File: src/rtl/pc_fetch_sequencer.sv
// IF-stage program counter and single-outstanding instruction fetch sequencer.
// Handles hazard stalls and EX branch redirects, including redirects that land mid-fetch.
module pc_fetch_sequencer #(
   parameter logic [63:0] RESET_VECTOR = 64'h0000_0000_0000_0000,
   parameter int          INSTR_BYTES  = 4,
   parameter int          CNT_W        = 32
) (
   input  logic             clk,
   input  logic             rst_n,
   input  logic             stall,
   input  logic             br_taken,
   input  logic [63:0]      br_target,
   output logic             imem_req,
   output logic [63:0]      imem_addr,
   input  logic             imem_ack,
   input  logic [31:0]      imem_rdata,
   output logic             if_valid,
   output logic [63:0]      if_pc,
   output logic [31:0]      if_instr,
   output logic             flush_if,
   output logic [63:0]      pc,
   output logic [CNT_W-1:0] fetch_cnt
);

   typedef enum logic [1:0] {
      BOOT  = 2'd0,
      FETCH = 2'd1,
      ISSUE = 2'd2
   } state_t;

   state_t           state_q, state_d;
   logic [63:0]      pc_q, pc_d;
   logic [63:0]      redir_pc_q, redir_pc_d;
   logic             drop_q, drop_d;
   logic             if_valid_q, if_valid_d;
   logic [63:0]      if_pc_q, if_pc_d;
   logic [31:0]      if_instr_q, if_instr_d;
   logic             flush_if_q, flush_if_d;
   logic [CNT_W-1:0] fetch_cnt_q, fetch_cnt_d;

   always_comb begin
      state_d     = state_q;
      pc_d        = pc_q;
      redir_pc_d  = redir_pc_q;
      drop_d      = drop_q;
      if_valid_d  = if_valid_q;
      if_pc_d     = if_pc_q;
      if_instr_d  = if_instr_q;
      flush_if_d  = 1'b0;
      fetch_cnt_d = fetch_cnt_q;

      case (state_q)
         BOOT: begin
            state_d = FETCH;
         end

         FETCH: begin
            if (imem_ack) begin
               if (drop_q || br_taken) begin
                  // Stale data: retarget to the most recent redirect, EX's current one first.
                  pc_d       = br_taken ? br_target : redir_pc_q;
                  drop_d     = 1'b0;
                  flush_if_d = br_taken;
               end else begin
                  if_instr_d  = imem_rdata;
                  if_pc_d     = pc_q;
                  if_valid_d  = 1'b1;
                  pc_d        = pc_q + 64'(INSTR_BYTES);
                  fetch_cnt_d = fetch_cnt_q + {{(CNT_W-1){1'b0}}, 1'b1};
                  state_d     = ISSUE;
               end
            end else if (br_taken) begin
               // Address must stay put until the ack, so park the redirect.
               redir_pc_d = br_target;
               drop_d     = 1'b1;
               flush_if_d = 1'b1;
            end
         end

         ISSUE: begin
            if (br_taken) begin
               if_valid_d = 1'b0;
               flush_if_d = 1'b1;
               pc_d       = br_target;
               state_d    = FETCH;
            end else if (stall) begin
               flush_if_d = flush_if_q;
            end else begin
               if_valid_d = 1'b0;
               state_d    = FETCH;
            end
         end

         default: begin
            state_d = BOOT;
         end
      endcase
   end

   always_ff @(posedge clk or negedge rst_n) begin
      if (!rst_n) begin
         state_q     <= BOOT;
         pc_q        <= RESET_VECTOR;
         redir_pc_q  <= 64'd0;
         drop_q      <= 1'b0;
         if_valid_q  <= 1'b0;
         if_pc_q     <= 64'd0;
         if_instr_q  <= 32'd0;
         flush_if_q  <= 1'b0;
         fetch_cnt_q <= '0;
      end else begin
         state_q     <= state_d;
         pc_q        <= pc_d;
         redir_pc_q  <= redir_pc_d;
         drop_q      <= drop_d;
         if_valid_q  <= if_valid_d;
         if_pc_q     <= if_pc_d;
         if_instr_q  <= if_instr_d;
         flush_if_q  <= flush_if_d;
         fetch_cnt_q <= fetch_cnt_d;
      end
   end

   assign imem_req  = (state_q == FETCH);
   assign imem_addr = pc_q;
   assign if_valid  = if_valid_q;
   assign if_pc     = if_pc_q;
   assign if_instr  = if_instr_q;
   assign flush_if  = flush_if_q;
   assign pc        = pc_q;
   assign fetch_cnt = fetch_cnt_q;

endmodule

File: config.mk
export PLATFORM = asap7
export DESIGN_NAME = pc_fetch_sequencer
export DESIGN_NICKNAME = d
export VERILOG_FILES = /design/src/rtl/pc_fetch_sequencer.sv
export SDC_FILE = /design/constraint.sdc
export NUM_CORES = 1
export LEC_CHECK = 0
export BUFFER_PORTS_ARGS = -buffer_cell BUFx2_ASAP7_75t_R
export CORE_UTILIZATION = 55
export CORNER = BC
export DETAILED_ROUTE_END_ITERATION = 10
export PLACE_DENSITY = 0.83
export RECOVER_POWER = 50
export SYNTH_ARGS = -nofsm -noshare
export SYNTH_HDL_FRONTEND = slang
export SYNTH_SLANG_ARGS = --single-unit
export TNS_END_PERCENT = 10
File: constraint.sdc
# times in ps, capacitances in fF
create_clock -name clk -period 420 [get_ports clk]
set_input_delay 84 -clock clk [delete_from_list [all_inputs] [get_ports clk]]
set_output_delay 84 -clock clk [all_outputs]
set_load 1 [all_outputs]
=== Yosys cells after proc, flatten, opt, wreduce, memory -nomap -nowiden ===
Cells that the tools add are included.

* Logic and storage cells: 53
* Memory bits (read-only): 0
* Register bits after elaboration: 261
* Bits in latches: 0
* Memory bits (writable): 0
* Input port bits: 101
* Memories kept: 0
* Output and inout bits: 259

* Equality and inequality tests: 7
* Reduce and logical (&&, ||, !) cells: 10
* Div/mod/pow operators: 0
* Magnitude comparators: 0
* Bitwise operators: 2
* $mul: 0
* Shift-type cells: 0
* Muxes and demuxes: 23
* Add/subtract/negate cells: 2

{| class="wikitable"
|+ Operator list
! kind !! count
|-
| 64-bit two-way mux || 4
|-
| 64-bit case mux with 2 select lines || 1
|-
| 64-bit by 3-bit adder with 64-bit output (second input constant) || 1
|-
| 32-bit by 1-bit adder with 32-bit output (second input constant) || 1
|-
| 3-bit AND reduction || 4
|-
| 1-bit two-way mux || 11
|-
| 2-bit two-way mux || 4
|-
| 2-bit case mux with 3 select lines || 1
|-
| 2-bit by 1-bit inequality test with 1-bit output (second input constant) || 2
|-
| 2-bit inequality test (second input constant) || 2
|-
| 1-bit case mux with 2 select lines || 2
|-
| 4-bit AND reduction || 1
|-
| 2-bit nonzero test || 2
|-
| 3-bit inequality test (second input constant) || 1
|-
| 2-bit by 1-bit equality test with 1-bit output (second input constant) || 1
|-
| 2-bit equality test (second input constant) || 1
|-
| 2-bit logical NOT || 1
|-
| 1-bit NOT || 2
|-
| 2-bit AND reduction || 1
|-
| 1-bit logical OR || 1
|}

=== Logic depth before layout (Yosys ltp) ===
Gate-level depths: netlist of the first run.

* Depth in word-level cells: 4
* Depth in mapped cells: 10
* Mapped depth without buffers: 6

=== Worst setup path after synthesis of the first run ===
OpenSTA, ideal clock, no wires.

* Path kind: in2reg
* Start: in br_taken
* End: reg fetch_cnt_q[29] (netlist: fetch_cnt[29])
* Slack: 128.9 ps
* Cell stages on the path: 7
* Required time: 405.3 ps
* Buffers on the path: 2
* Arrival time: 276.4 ps
* Cells stage by stage: BUFx2 -> OR5x1 -> OR5x1 -> OR5x1 -> BUFx2 -> OR4x1 -> XNOR2x2

* Word-level cells in the longest chain between the ends: 3

{| class="wikitable"
|+ Ends and longest elaborated chain
! what !! line !! text
|-
| from (decl) || 11 || <nowiki>input logic br_taken,</nowiki>
|-
| 1-bit logical OR || 59 || <nowiki>if (drop_q || br_taken) begin</nowiki>
|-
| 1-bit NOT (no line) || - ||
|-
| 3-bit AND reduction (no line) || - ||
|-
| to (signal assigned) || 120 || <nowiki>fetch_cnt_q <= fetch_cnt_d;</nowiki>
|-
| to (decl) || 39 || <nowiki>logic [CNT_W-1:0] fetch_cnt_q, fetch_cnt_d;</nowiki>
|}

No other way between the ends.
A chain may end at the register's enable or synchronous reset.

=== Worst setup path after layout of the first run ===
* Start: reg pc_q[2] (netlist: imem_addr[2])
* End: reg pc_q[49] (netlist: imem_addr[49])

* Word-level cells in the longest chain between the ends: 4

{| class="wikitable"
|+ Ends and longest elaborated chain
! what !! line !! text
|-
| from (decl) || 32 || <nowiki>logic [63:0] pc_q, pc_d;</nowiki>
|-
| from (signal assigned) || 113 || <nowiki>pc_q <= pc_d;</nowiki>
|-
| 64-bit by 3-bit adder with 64-bit output || 68 || <nowiki>pc_d = pc_q + 64'(INSTR_BYTES);</nowiki>
|-
| 64-bit two-way mux || 59 ||
|-
| 64-bit two-way mux || 58 || <nowiki>if (imem_ack) begin</nowiki>
|-
| 64-bit case mux with 2 select lines || 52 || <nowiki>case (state_q)</nowiki>
|}

No other way between the ends. The select of a mux whose other input is x is not followed.

==> results of run 1 <==
-- per-layer routing --
layer  GRT usage [%]  up-vias  wire (um)
M1                 -     5854          -
M5             3.694        4        231
M4             4.631      235        896
M6                 0        2          1
M2             30.36     8720       1626
M3             25.64     1565       2396
M7           0.04895        -          1
-- final cells by class --
| cell class | instances | area, um2 |
|---|---|---|
| sequential | 261 | 98.94 |
| clock buffer | 51 | 8.588 |
| tie | 261 | 11.42 |
| inverter | 249 | 10.89 |
| fill | 1970 | 122.2 |
| multi-input combinational | 873 | 87.74 |
| timing repair buffer | 382 | 28.37 |
| tap | 142 | 4.141 |
| clock inverter | 5 | 0.3937 |
-- metrics by stage --
| step | std cells | worst slack (ps) |
|---|---|---|
| after floorplan | 1800 | 128.9 |
| after global placement | 2168 | 95.22 |
| after detailed placement | 2168 | 92.72 |
| after CTS | 2224 | 87.79 |
| after global routing | 2224 | 76.01 |
| final | 2224 | 79.62 |
-- cell families (layout without fill, tap and decap cells) --
kind of cell / count (synthesis) / after routing / share of synthesized area [%]
and+or+nand+nor: 456 / 456 / 20.17
buffers and inverters: 405 / 687 / 10.74
AOI/OAI and AO/OA: 391 / 391 / 19.78
DFF: 261 / 261 / 47.31
xor gates and xnor gates: 26 / 26 / 1.994
other: 1 / 261 / 0.02091
-- critical path: stages (launching register included) --
cell,delay [ps]
DFFASRHQNx1,62
OR5x1,55
OR4x2,48
OR4x1,64
OR5x1,51
AO21x1,18
OA211x2,27
-- path summary, 6_finish.rpt --
check | from | end | slack, ps
worst max-delay path | imem_addr[2] | imem_addr[49] | 80
max in group asynchronous | rst_n | redir_pc_q[15] | 185
worst min-delay path | imem_rdata[7] | if_instr[7] | 18
min in group asynchronous | rst_n | fetch_cnt[22] | 36
worst min register to register | if_valid | if_valid | 39
worst max register to register | imem_addr[2] | imem_addr[49] | 80
-- where the power goes --
group / leakage [nW] / total, mW / internal, mW / switching, mW
clock network: 7.76 / 0.884 / 0.533 / 0.350
logic: 78.6 / 1.98 / 1.03 / 0.957
registers: 30.5 / 1.84 / 1.46 / 0.381
-- cell usage in the layout, fill, tap and decap left out, types with 18 or more instances in the layout --
cell and instances:
OR4x1 66, TIEHIx1 261, INVx1 249, BUFx8 39, OR5x1 26, OAI21x1 35
OR2x2 18, OA211x2 28, OR3x1 101, AOI21x1 31, OA21x2 87, NOR2x1 88
DFFASRHQNx1 261, BUFx2 370, AND3x1 18, NAND2x1 83, AND2x2 43, XNOR2x2 26
AO21x1 157
-- state kept, by name (all words and copies together) (netlist names) --
register and flops:
if_pc 64, imem_addr 64, redir_pc_q 64, fetch_cnt 32
if_instr 32, state_q 2, drop_q 1, flush_if 1
if_valid 1
==> results.ini, run 1 <==
[die]
core_um2=372.7
die_height_um=21.50
io_pins=360
rows=71
die_w_um=21.50
die-area_um2=462.3
initial_utilization_pct=56.12

[power]
total_power_mw=4.710
powerDensity_mw_per_mm2=18800
vdd_drop_max_mv=5.010
cellLeakagePower_nw=116.8

[outcome]
status=finished clean

[cts]
cts_setup_buffers=0
cts-root-buf=BUFx4
clk_pin_slew_worst_paths_ps=13
clkLatencyLatePin_ps=79
cts_tree=built
clock_tree.buffer_depth=3
cts_sinks=261
cts_buffers=30
cts_resized=0
hold_buffers=0
htree_levels=1

[routing]
ant_nets=0
drcViolationCount=0
viasPerCell=7.365
first_pass_iters=4
post_drt_wl_per_cell_um=2.317
routed_wirelength_um=5153
first_iter_violations=474
vias=16380

[yosys]
synth.top_cell.area_share_pct=47.31
yosysTopAreaCell=DFFASRHQNx1
synth.most_common_cell=DFFASRHQNx1
synth_area_leaders=DFFASRHQNx1, AO21x1, BUFx2
ys_ff_latch=261
synth-main-ff-cell=DFFASRHQNx1
ys_seq_area_share_pct=47.31
synthTopCellsByCount=DFFASRHQNx1, INVx1, AO21x1, BUFx2, OR3x1
synthCells=1540
synth_warnings=1
ys_types=36
async_reset_ff_share_pct=100.0
synth.cell_area_um2=209.2
syn_area_per_cell_um2=0.1358

[timing]
worst_slew_margin_rel_pct=7.391
hold_viol_final=0
clock_skew_ps=6.595
setup_viol=0
timing.final.crit_share_pct=81.04
report.final.slew_viol_count=0
final.setup.tns_ps=0
fin_crit_ps=340.4
holdWs_ps=18.49
rsz0062_at_grt=no
max_clock_freq_ghz=2.938
tightest_slew_ps=296.3

[layout]
drive_gt1_share_pct=31.22
num_antenna_cells=0
syn2layout_area_growth_pct=19.76
nets=2159
fin_area_um2=250.5
final_core_util_pct=67.21

[grt]
grt_pass1_vias=14960
grt.total_usage_pct=13.04
grt_max_degree=107
overflow=0
grt_pass1_wl_um=7852

[placed_design]
post-dp-hpwl_um=3767
placed_area_um2=242.0
port_buffers=359
gp_congestion=0.6303

[worst_setup_path]
crit_path_end_kind=flop
r2r_cells=6
worstSetupPathType=reg2reg
crit_path_start_kind=flop
cp_data_required_time_ps=490
critPathArrivalTime_ps=410
cp_max_fo=13

[hold_path]
hold_class=in2reg
hold_depth=2

[flow_run]
drv_cap=0

(Power assumes the default switching activity.)
==> run 2: changes to the inputs <==
Clock period 420 ps to 320 ps, I/O delays scaled along.
==> results.ini, run 2 (same netlist as run 1, synthesis figures left out) <==
[worst_setup_path]
r2r_cells=7  ; was 6
path_delay_family=simple AND/OR/NAND/NOR gates  ; unchanged
reg2reg_from=imem_addr[5]  ; was imem_addr[2]
critPathArrivalTime_ps=367  ; was 410 ps
cp_data_required_time_ps=390  ; was 490 ps
regToRegSetupSlack_ps=23  ; was 80 ps
cp.depth=7  ; was 6
cpMostUsedCell=OR5x1  ; unchanged
crit_path_end_kind=flop  ; unchanged
critPathCapture=imem_addr[49]  ; unchanged
crit_buf_inv=1  ; was 0
cp_max_fo=8  ; was 13
worstSetupPathType=reg2reg  ; unchanged
r2r-end=imem_addr[49]  ; unchanged
crit_slowest_cell=OR5x1  ; was OR4x1
cp_slowest_stage_delay_ps=54  ; was 64 ps
path_cells=OR5x1, OR4x2, OR4x1, BUFx3, OR5x1, AO21x1, OA211x2  ; was OR5x1, OR4x2, OR4x1, OR5x1, AO21x1, OA211x2
crit_path_start_kind=flop  ; unchanged
timing.critical_path.from=imem_addr[5]  ; was imem_addr[2]

[routing]
drcViolationCount=0  ; unchanged
post_drt_wl_per_cell_um=2.322  ; was 2.317 um
first_iter_violations=492  ; was 474
viasPerCell=7.387  ; was 7.365
routed_wirelength_um=5445  ; was 5153 um
first_pass_iters=4  ; unchanged
vias=17320  ; was 16.38k
ant_nets=0  ; unchanged

[placed_design]
gp_congestion=0.6228  ; was 0.6303
place_inst=2195  ; was 2168
post-dp-hpwl_um=3967  ; was 3767 um
port_buffers=359  ; unchanged

[power]
cellLeakagePower_nw=123.1  ; was 116.8 nW
p_sw_share_pct=36.36  ; was 35.84%
pwr-share-comb_pct=43.3  ; was 42.1%
powerDensity_mw_per_mm2=23860  ; was 18800 mW/mm2
total_power_mw=6.190  ; was 4.710 mW
vdd_drop_max_mv=6.862  ; was 5.010 mV
clock_power_share_pct=17.7  ; was 18.8%
switchingPower_mw=2.251  ; was 1.688 mW
p_int_mw=3.940  ; was 3.022 mW
seqPwrFrac_pct=39.0  ; was 39.1%

[timing]
max_clock_freq_ghz=3.363  ; was 2.938 GHz
final.setup.tns_ps=0  ; unchanged
rsz0062_at_grt=no  ; unchanged
setup_viol=0  ; unchanged
report.final.slew_viol_count=0  ; unchanged
fin_crit_ps=297.4  ; was 340.4 ps
worst_slew_margin_rel_pct=7.179  ; was 7.391%
timing.final.crit_share_pct=92.93  ; was 81.04%
tightest_slew_ps=297.0  ; was 296.3 ps
hold_viol_final=0  ; unchanged
clock_skew_ps=6.233  ; was 6.595 ps

[die]
rows=71  ; unchanged
core_um2=372.7  ; unchanged
die_w_um=21.50  ; unchanged
io_pins=360  ; unchanged
die_height_um=21.50  ; unchanged
die-area_um2=462.3  ; unchanged
initial_utilization_pct=56.12  ; unchanged

[cts]
hold_buffers=76  ; was 0
cts_tree=built  ; unchanged
cts_resized=0  ; unchanged
clkLatencyLatePin_ps=78  ; was 79 ps
cts_setup_buffers=0  ; unchanged
clock_tree.buffer_depth=3  ; unchanged
cts-root-buf=BUFx4  ; unchanged
htree_levels=1  ; unchanged
clk_pin_slew_worst_paths_ps=13  ; about the same
cts_sinks=261  ; unchanged
cts_buffers=30  ; unchanged

[layout]
final_common_cell=BUFx2  ; unchanged
drive_gt1_share_pct=35.00  ; was 31.22%
most-common-layout-cells=BUFx2, DFFASRHQNx1, TIEHIx1, INVx1, AO21x1  ; unchanged
nFillCells=1802  ; was 1970
nets=2283  ; was 2159
num_antenna_cells=0  ; unchanged
final_cells=2345  ; was 2224
syn2layout_area_growth_pct=24.06  ; was 19.76%

[grt]
grt_pass1_vias=15540  ; was 14.96k
grt_pass1_wl_um=8287  ; was 7852 um
grt.total_usage_pct=13.68  ; was 13.04%
overflow=0  ; unchanged
grt_max_degree=82  ; was 107

[outcome]
status=finished clean  ; unchanged

[hold_path]
hold_class=in2reg  ; unchanged
min-delay-start=stall  ; was imem_rdata[7]

[flow_run]
drv_cap=0  ; unchanged

==> run 2: cell types whose count changed in the layout (fill, tap and decap cells not counted) <==
cell	previous run	this run
BUFx12	5	3
BUFx8	39	38
BUFx6f	5	11
BUFx3	11	24
INVx5	1	0
BUFx2	370	476
==> run 2: worst min path at each step <==
stage / to / slack (ps) / cells after the start
after floorplan: if_valid / 37 / 1
after global placement: if_valid / 38 / 1
after detailed placement: if_valid / 39 / 1
after CTS: redir_pc_q[53] / 0.06 / 2
after global routing: state_q[1] / 3 / 2
final: state_q[1] / 8 / 2
==> run 2: final cells by class <==
cell class	instances	area, um2	share of cell area (%)
sequential	261	98.94	38.13
multi-input combinational	873	87.74	33.81
timing repair buffer	506	38.04	14.66
tie	261	11.42	4.400
inverter	249	10.89	4.197
clock buffer	49	8.019	3.090
tap	142	4.141	1.596
clock inverter	4	0.2916	0.1124
==> run 2: power groups by stage <==
stage	Sequential, mW	Clock [mW]	Combinational (mW)
after floorplan	2.35	0	1.92
after CTS	2.40	1.10	2.66
final	2.41	1.10	2.68
after global routing	2.44	1.14	2.80
after global placement	2.41	0	2.60
after detailed placement	2.43	0	2.63
==> run 2: layer usage <==
layer	GRT usage [%]	vias up	wire [um]
M5	3.043	2	192
M1	-	6099	-
M6	0	2	0
M4	4.234	235	919
M7	0.07342	-	3
M3	27.98	1739	2638
M2	31.90	9246	1691
==> run 2: through the flow <==
step	utilization [%]	cell area [um2]	hold slack, ps	setup slack (ps)
2_1_floorplan	-	220.5	37.08	39.71
3_3_place_gp	65.63	244.6	38.33	33.12
3_5_place_dp	65.63	244.6	39.17	31.53
4_1_cts	69.35	258.4	0.06410	27.42
5_1_grt	69.63	259.5	2.856	19.35
6_report	69.63	259.5	7.525	22.63
==> run 3: changes to the inputs <==
Settings changed: ABC_AREA from default to 1, PLACE_DENSITY 0.83 to 0.82.
==> results.ini, run 3 <==
[die]
initial_utilization_pct=55.40  ; was 56.12%
core_um2=433.3  ; was 372.7 um2
die_height_um=22.89  ; was 21.50 um
rows=77  ; was 71
io_pins=360  ; unchanged
die-area_um2=524.1  ; was 462.3 um2
die_w_um=22.89  ; was 21.50 um

[placed_design]
dp_slack_ps=22.64  ; was 31.53 ps
port_buffers=359  ; unchanged
post-dp-hpwl_um=4676  ; was 3967 um
gp_congestion=0.6137  ; was 0.6228

[cts]
cts_buffers=31  ; was 30
cts-root-buf=BUFx4  ; unchanged
cts_tree=built  ; unchanged
htree_levels=1  ; unchanged
cts_sinks=261  ; unchanged
clock_tree.buffer_depth=3  ; unchanged
clkLatencyLatePin_ps=79  ; was 78 ps
cts_resized=0  ; unchanged
cts_setup_buffers=0  ; unchanged
clk_pin_slew_worst_paths_ps=13  ; about the same

[yosys]
synth.most_common_cell=NOR2x1  ; was DFFASRHQNx1
synthTopCellsByCount=NOR2x1, DFFASRHQNx1, AO21x1, INVx1, NAND2x1  ; was DFFASRHQNx1, INVx1, AO21x1, BUFx2, OR3x1
ys_seq_area_share_pct=41.21  ; was 47.31%
ys_ff_latch=261  ; unchanged
synth.cell_area_um2=240.1  ; was 209.2 um2
yosysTopAreaCell=DFFASRHQNx1  ; unchanged
synth-main-ff-cell=DFFASRHQNx1  ; unchanged
synthCells=1861  ; was 1540
synth_warnings=1  ; unchanged
synth.top_cell.area_share_pct=41.21  ; was 47.31%
syn_area_per_cell_um2=0.1290  ; was 0.1358 um2
synth_area_leaders=DFFASRHQNx1, NOR2x1, AO21x1  ; was DFFASRHQNx1, AO21x1, BUFx2
async_reset_ff_share_pct=100.0  ; unchanged
ys_types=38  ; was 36

[worst_setup_path]
cp_data_required_time_ps=383  ; was 390 ps
cp_max_fo=23  ; was 8
r2r_cells=9  ; was 7
crit_path_end_kind=flop  ; unchanged
path_cells=INVx3, NAND2x2, INVx2, NOR2x2, NOR2x2, INVx3, NAND2x1, AO21x1, NAND2x1  ; was OR5x1, OR4x2, OR4x1, BUFx3, OR5x1, AO21x1, OA211x2
reg2reg_from=state_q[1]  ; was imem_addr[5]
path_delay_family=simple AND/OR/NAND/NOR gates  ; unchanged
worstSetupPathType=reg2reg  ; unchanged
crit_path_start_kind=flop  ; unchanged
cp_slowest_stage_delay_ps=51  ; was 54 ps
regToRegSetupSlack_ps=4  ; was 23 ps
crit_buf_inv=3  ; was 1
critPathArrivalTime_ps=378  ; was 367 ps
r2r-end=imem_addr[27]  ; was imem_addr[49]
crit_slowest_cell=DFFASRHQNx1  ; was OR5x1

[timing]
timing.final.crit_share_pct=98.66  ; was 92.93%
postLayoutSetupSlackWorst_ps=4.284  ; was 22.63 ps
max_clock_freq_ghz=3.167  ; was 3.363 GHz
holdWs_ps=3.298  ; was 7.525 ps
fin_crit_ps=315.7  ; was 297.4 ps
report.final.slew_viol_count=0  ; unchanged
rsz0062_at_grt=no  ; unchanged
final.setup.tns_ps=0  ; unchanged
hold_viol_final=0  ; unchanged
setup_viol=0  ; unchanged
clock_skew_ps=5.809  ; was 6.233 ps
tightest_slew_ps=227.0  ; was 297.0 ps
worst_slew_margin_rel_pct=29.07  ; was 7.179%

[routing]
ant_nets=0  ; unchanged
drt-m2-wl_um=2121  ; was 1691 um
first_iter_violations=613  ; was 492
post_drt_wl_per_cell_um=2.324  ; was 2.322 um
viasPerCell=7.167  ; was 7.387
routed_wirelength_um=6049  ; was 5445 um
dr_wl_m3_um=2751  ; was 2638 um
drcViolationCount=0  ; unchanged
vias=18660  ; was 17.32k
wl_m4_um=995  ; was 919 um
first_pass_iters=4  ; unchanged

[power]
p_int_mw=4.224  ; was 3.940 mW
switchingPower_mw=2.901  ; was 2.251 mW
p_sw_share_pct=40.71  ; was 36.36%
pwr-share-comb_pct=47.7  ; was 43.3%
vdd_drop_max_mv=8.371  ; was 6.862 mV
total_power_mw=7.125  ; was 6.190 mW
cellLeakagePower_nw=130.1  ; was 123.1 nW
seqPwrFrac_pct=36.7  ; was 39.0%
powerDensity_mw_per_mm2=25040  ; was 23860 mW/mm2
clock_power_share_pct=15.6  ; was 17.7%

[layout]
final_common_cell=NOR2x1  ; was BUFx2
num_antenna_cells=0  ; unchanged
nets=2527  ; was 2283
drive_gt1_share_pct=24.42  ; was 35.00%
final_core_util_pct=65.66  ; was 69.63%
most-common-layout-cells=NOR2x1, BUFx2, DFFASRHQNx1, TIEHIx1, AO21x1  ; was BUFx2, DFFASRHQNx1, TIEHIx1, INVx1, AO21x1
multi_input_area_um2=118.8  ; was 87.74 um2
seqCellArea_um2=98.94  ; unchanged
nFillCells=2244  ; was 1802
syn2layout_area_growth_pct=18.51  ; was 24.06%

[grt]
grt_pass1_vias=16660  ; was 15.54k
grt_pass1_wl_um=9175  ; was 8287 um
overflow=0  ; unchanged
grt.total_usage_pct=13.45  ; was 13.68%
grt_max_degree=116  ; was 82

[hold_path]
min-delay-start=br_target[61]  ; was stall
hold_depth=3  ; was 2
whs_endpoint=imem_addr[61]  ; was state_q[1]
hold_class=in2reg  ; unchanged

[flow_run]
drv_cap=0  ; unchanged

[outcome]
status=finished clean  ; unchanged

[run 3: changes by cell type after synthesis, sizes merged, moves of 18 or more]
| cell | before | now |
|---|---|---|
| AO21 | 158 | 255 |
| AOI221 | 2 | 23 |
| AOI21 | 31 | 65 |
| OR4 | 68 | 7 |
| AO32 | 3 | 21 |
| OA211 | 28 | 4 |
| XNOR2 | 26 | 0 |
| OR3 | 101 | 0 |
| OR5 | 27 | 0 |
| NOR2 | 88 | 426 |
| NAND2 | 83 | 190 |
| OA21 | 87 | 16 |
| XOR2 | 0 | 25 |
| OR2 | 19 | 1 |
[run 3: repair_timing]
item | 4_1_cts | 5_1_grt
hold buffers | 33 | 2
setup endpoints to repair | 0 | 0
hold endpoints to repair | 72 | 3
[run 3: per-layer routing]
metal / global-route usage (%) / part of all wire [%] / vias to the layer above
M6: 0 / 0 / 0
M1: - / - / 6735
M5: 2.709 / 3.0 / 0
M2: 34.16 / 35 / 10070
M3: 25.31 / 45 / 1628
M7: 0 / 0 / -
M4: 4.290 / 16 / 224
[run 3: how the worst max path moves through the flow]
stage               startpoint  cells past startpoint            end  slack, ps
global route        state_q[1]                      8  imem_addr[10]          4
finish              state_q[1]                      9  imem_addr[27]          4
global placement    state_q[1]                      8  imem_addr[18]         30
detailed placement  state_q[1]                      8  imem_addr[18]         23
floorplan             br_taken                      8  fetch_cnt[11]         97
CTS                 state_q[1]                      8  imem_addr[18]         17
[run 3: final cells by class]
class,count,area share [%]
multi-input combinational,1203,41.74
sequential,261,34.77
timing repair buffer,421,11.04
tie,261,4.012
inverter,247,3.848
clock buffer,53,2.921
tap,154,1.578
clock inverter,3,0.08199
[run 3: per-stage QoR]
step,area (um2),std cells
floorplan,251.5,2121
global placement,274.0,2512
detailed placement,274.0,2512
CTS,285.0,2601
global route,284.5,2603
finish,284.5,2603
[run 3: power by group through the flow]
stage	Sequential [mW]	Clock (mW)	Combinational [mW]
floorplan	2.53	0	2.60
global placement	2.62	0	3.34
detailed placement	2.63	0	3.37
CTS	2.60	1.12	3.40
global route	2.65	1.16	3.55
finish	2.62	1.11	3.40
[run 3: worst register-to-register path: cells and delay by family, from the launching register on]
kind / cells / stage delay [ps]
flip-flops: 1 / 51
AO/OA/AOI/OAI: 1 / 19
AND/OR/NAND/NOR: 5 / 136
buffers and inverters: 3 / 93
[run 3: cells by family after synthesis]
| group | count (synthesis) | share of synthesized area [%] |
|---|---|---|
| AND/OR/NAND/NOR | 718 | 27.45 |
| AO/OA/AOI/OAI | 460 | 20.42 |
| buffers and inverters | 396 | 9.231 |
| flip-flops | 261 | 41.21 |
| XOR/XNOR | 25 | 1.670 |
| other | 1 | 0.01822 |
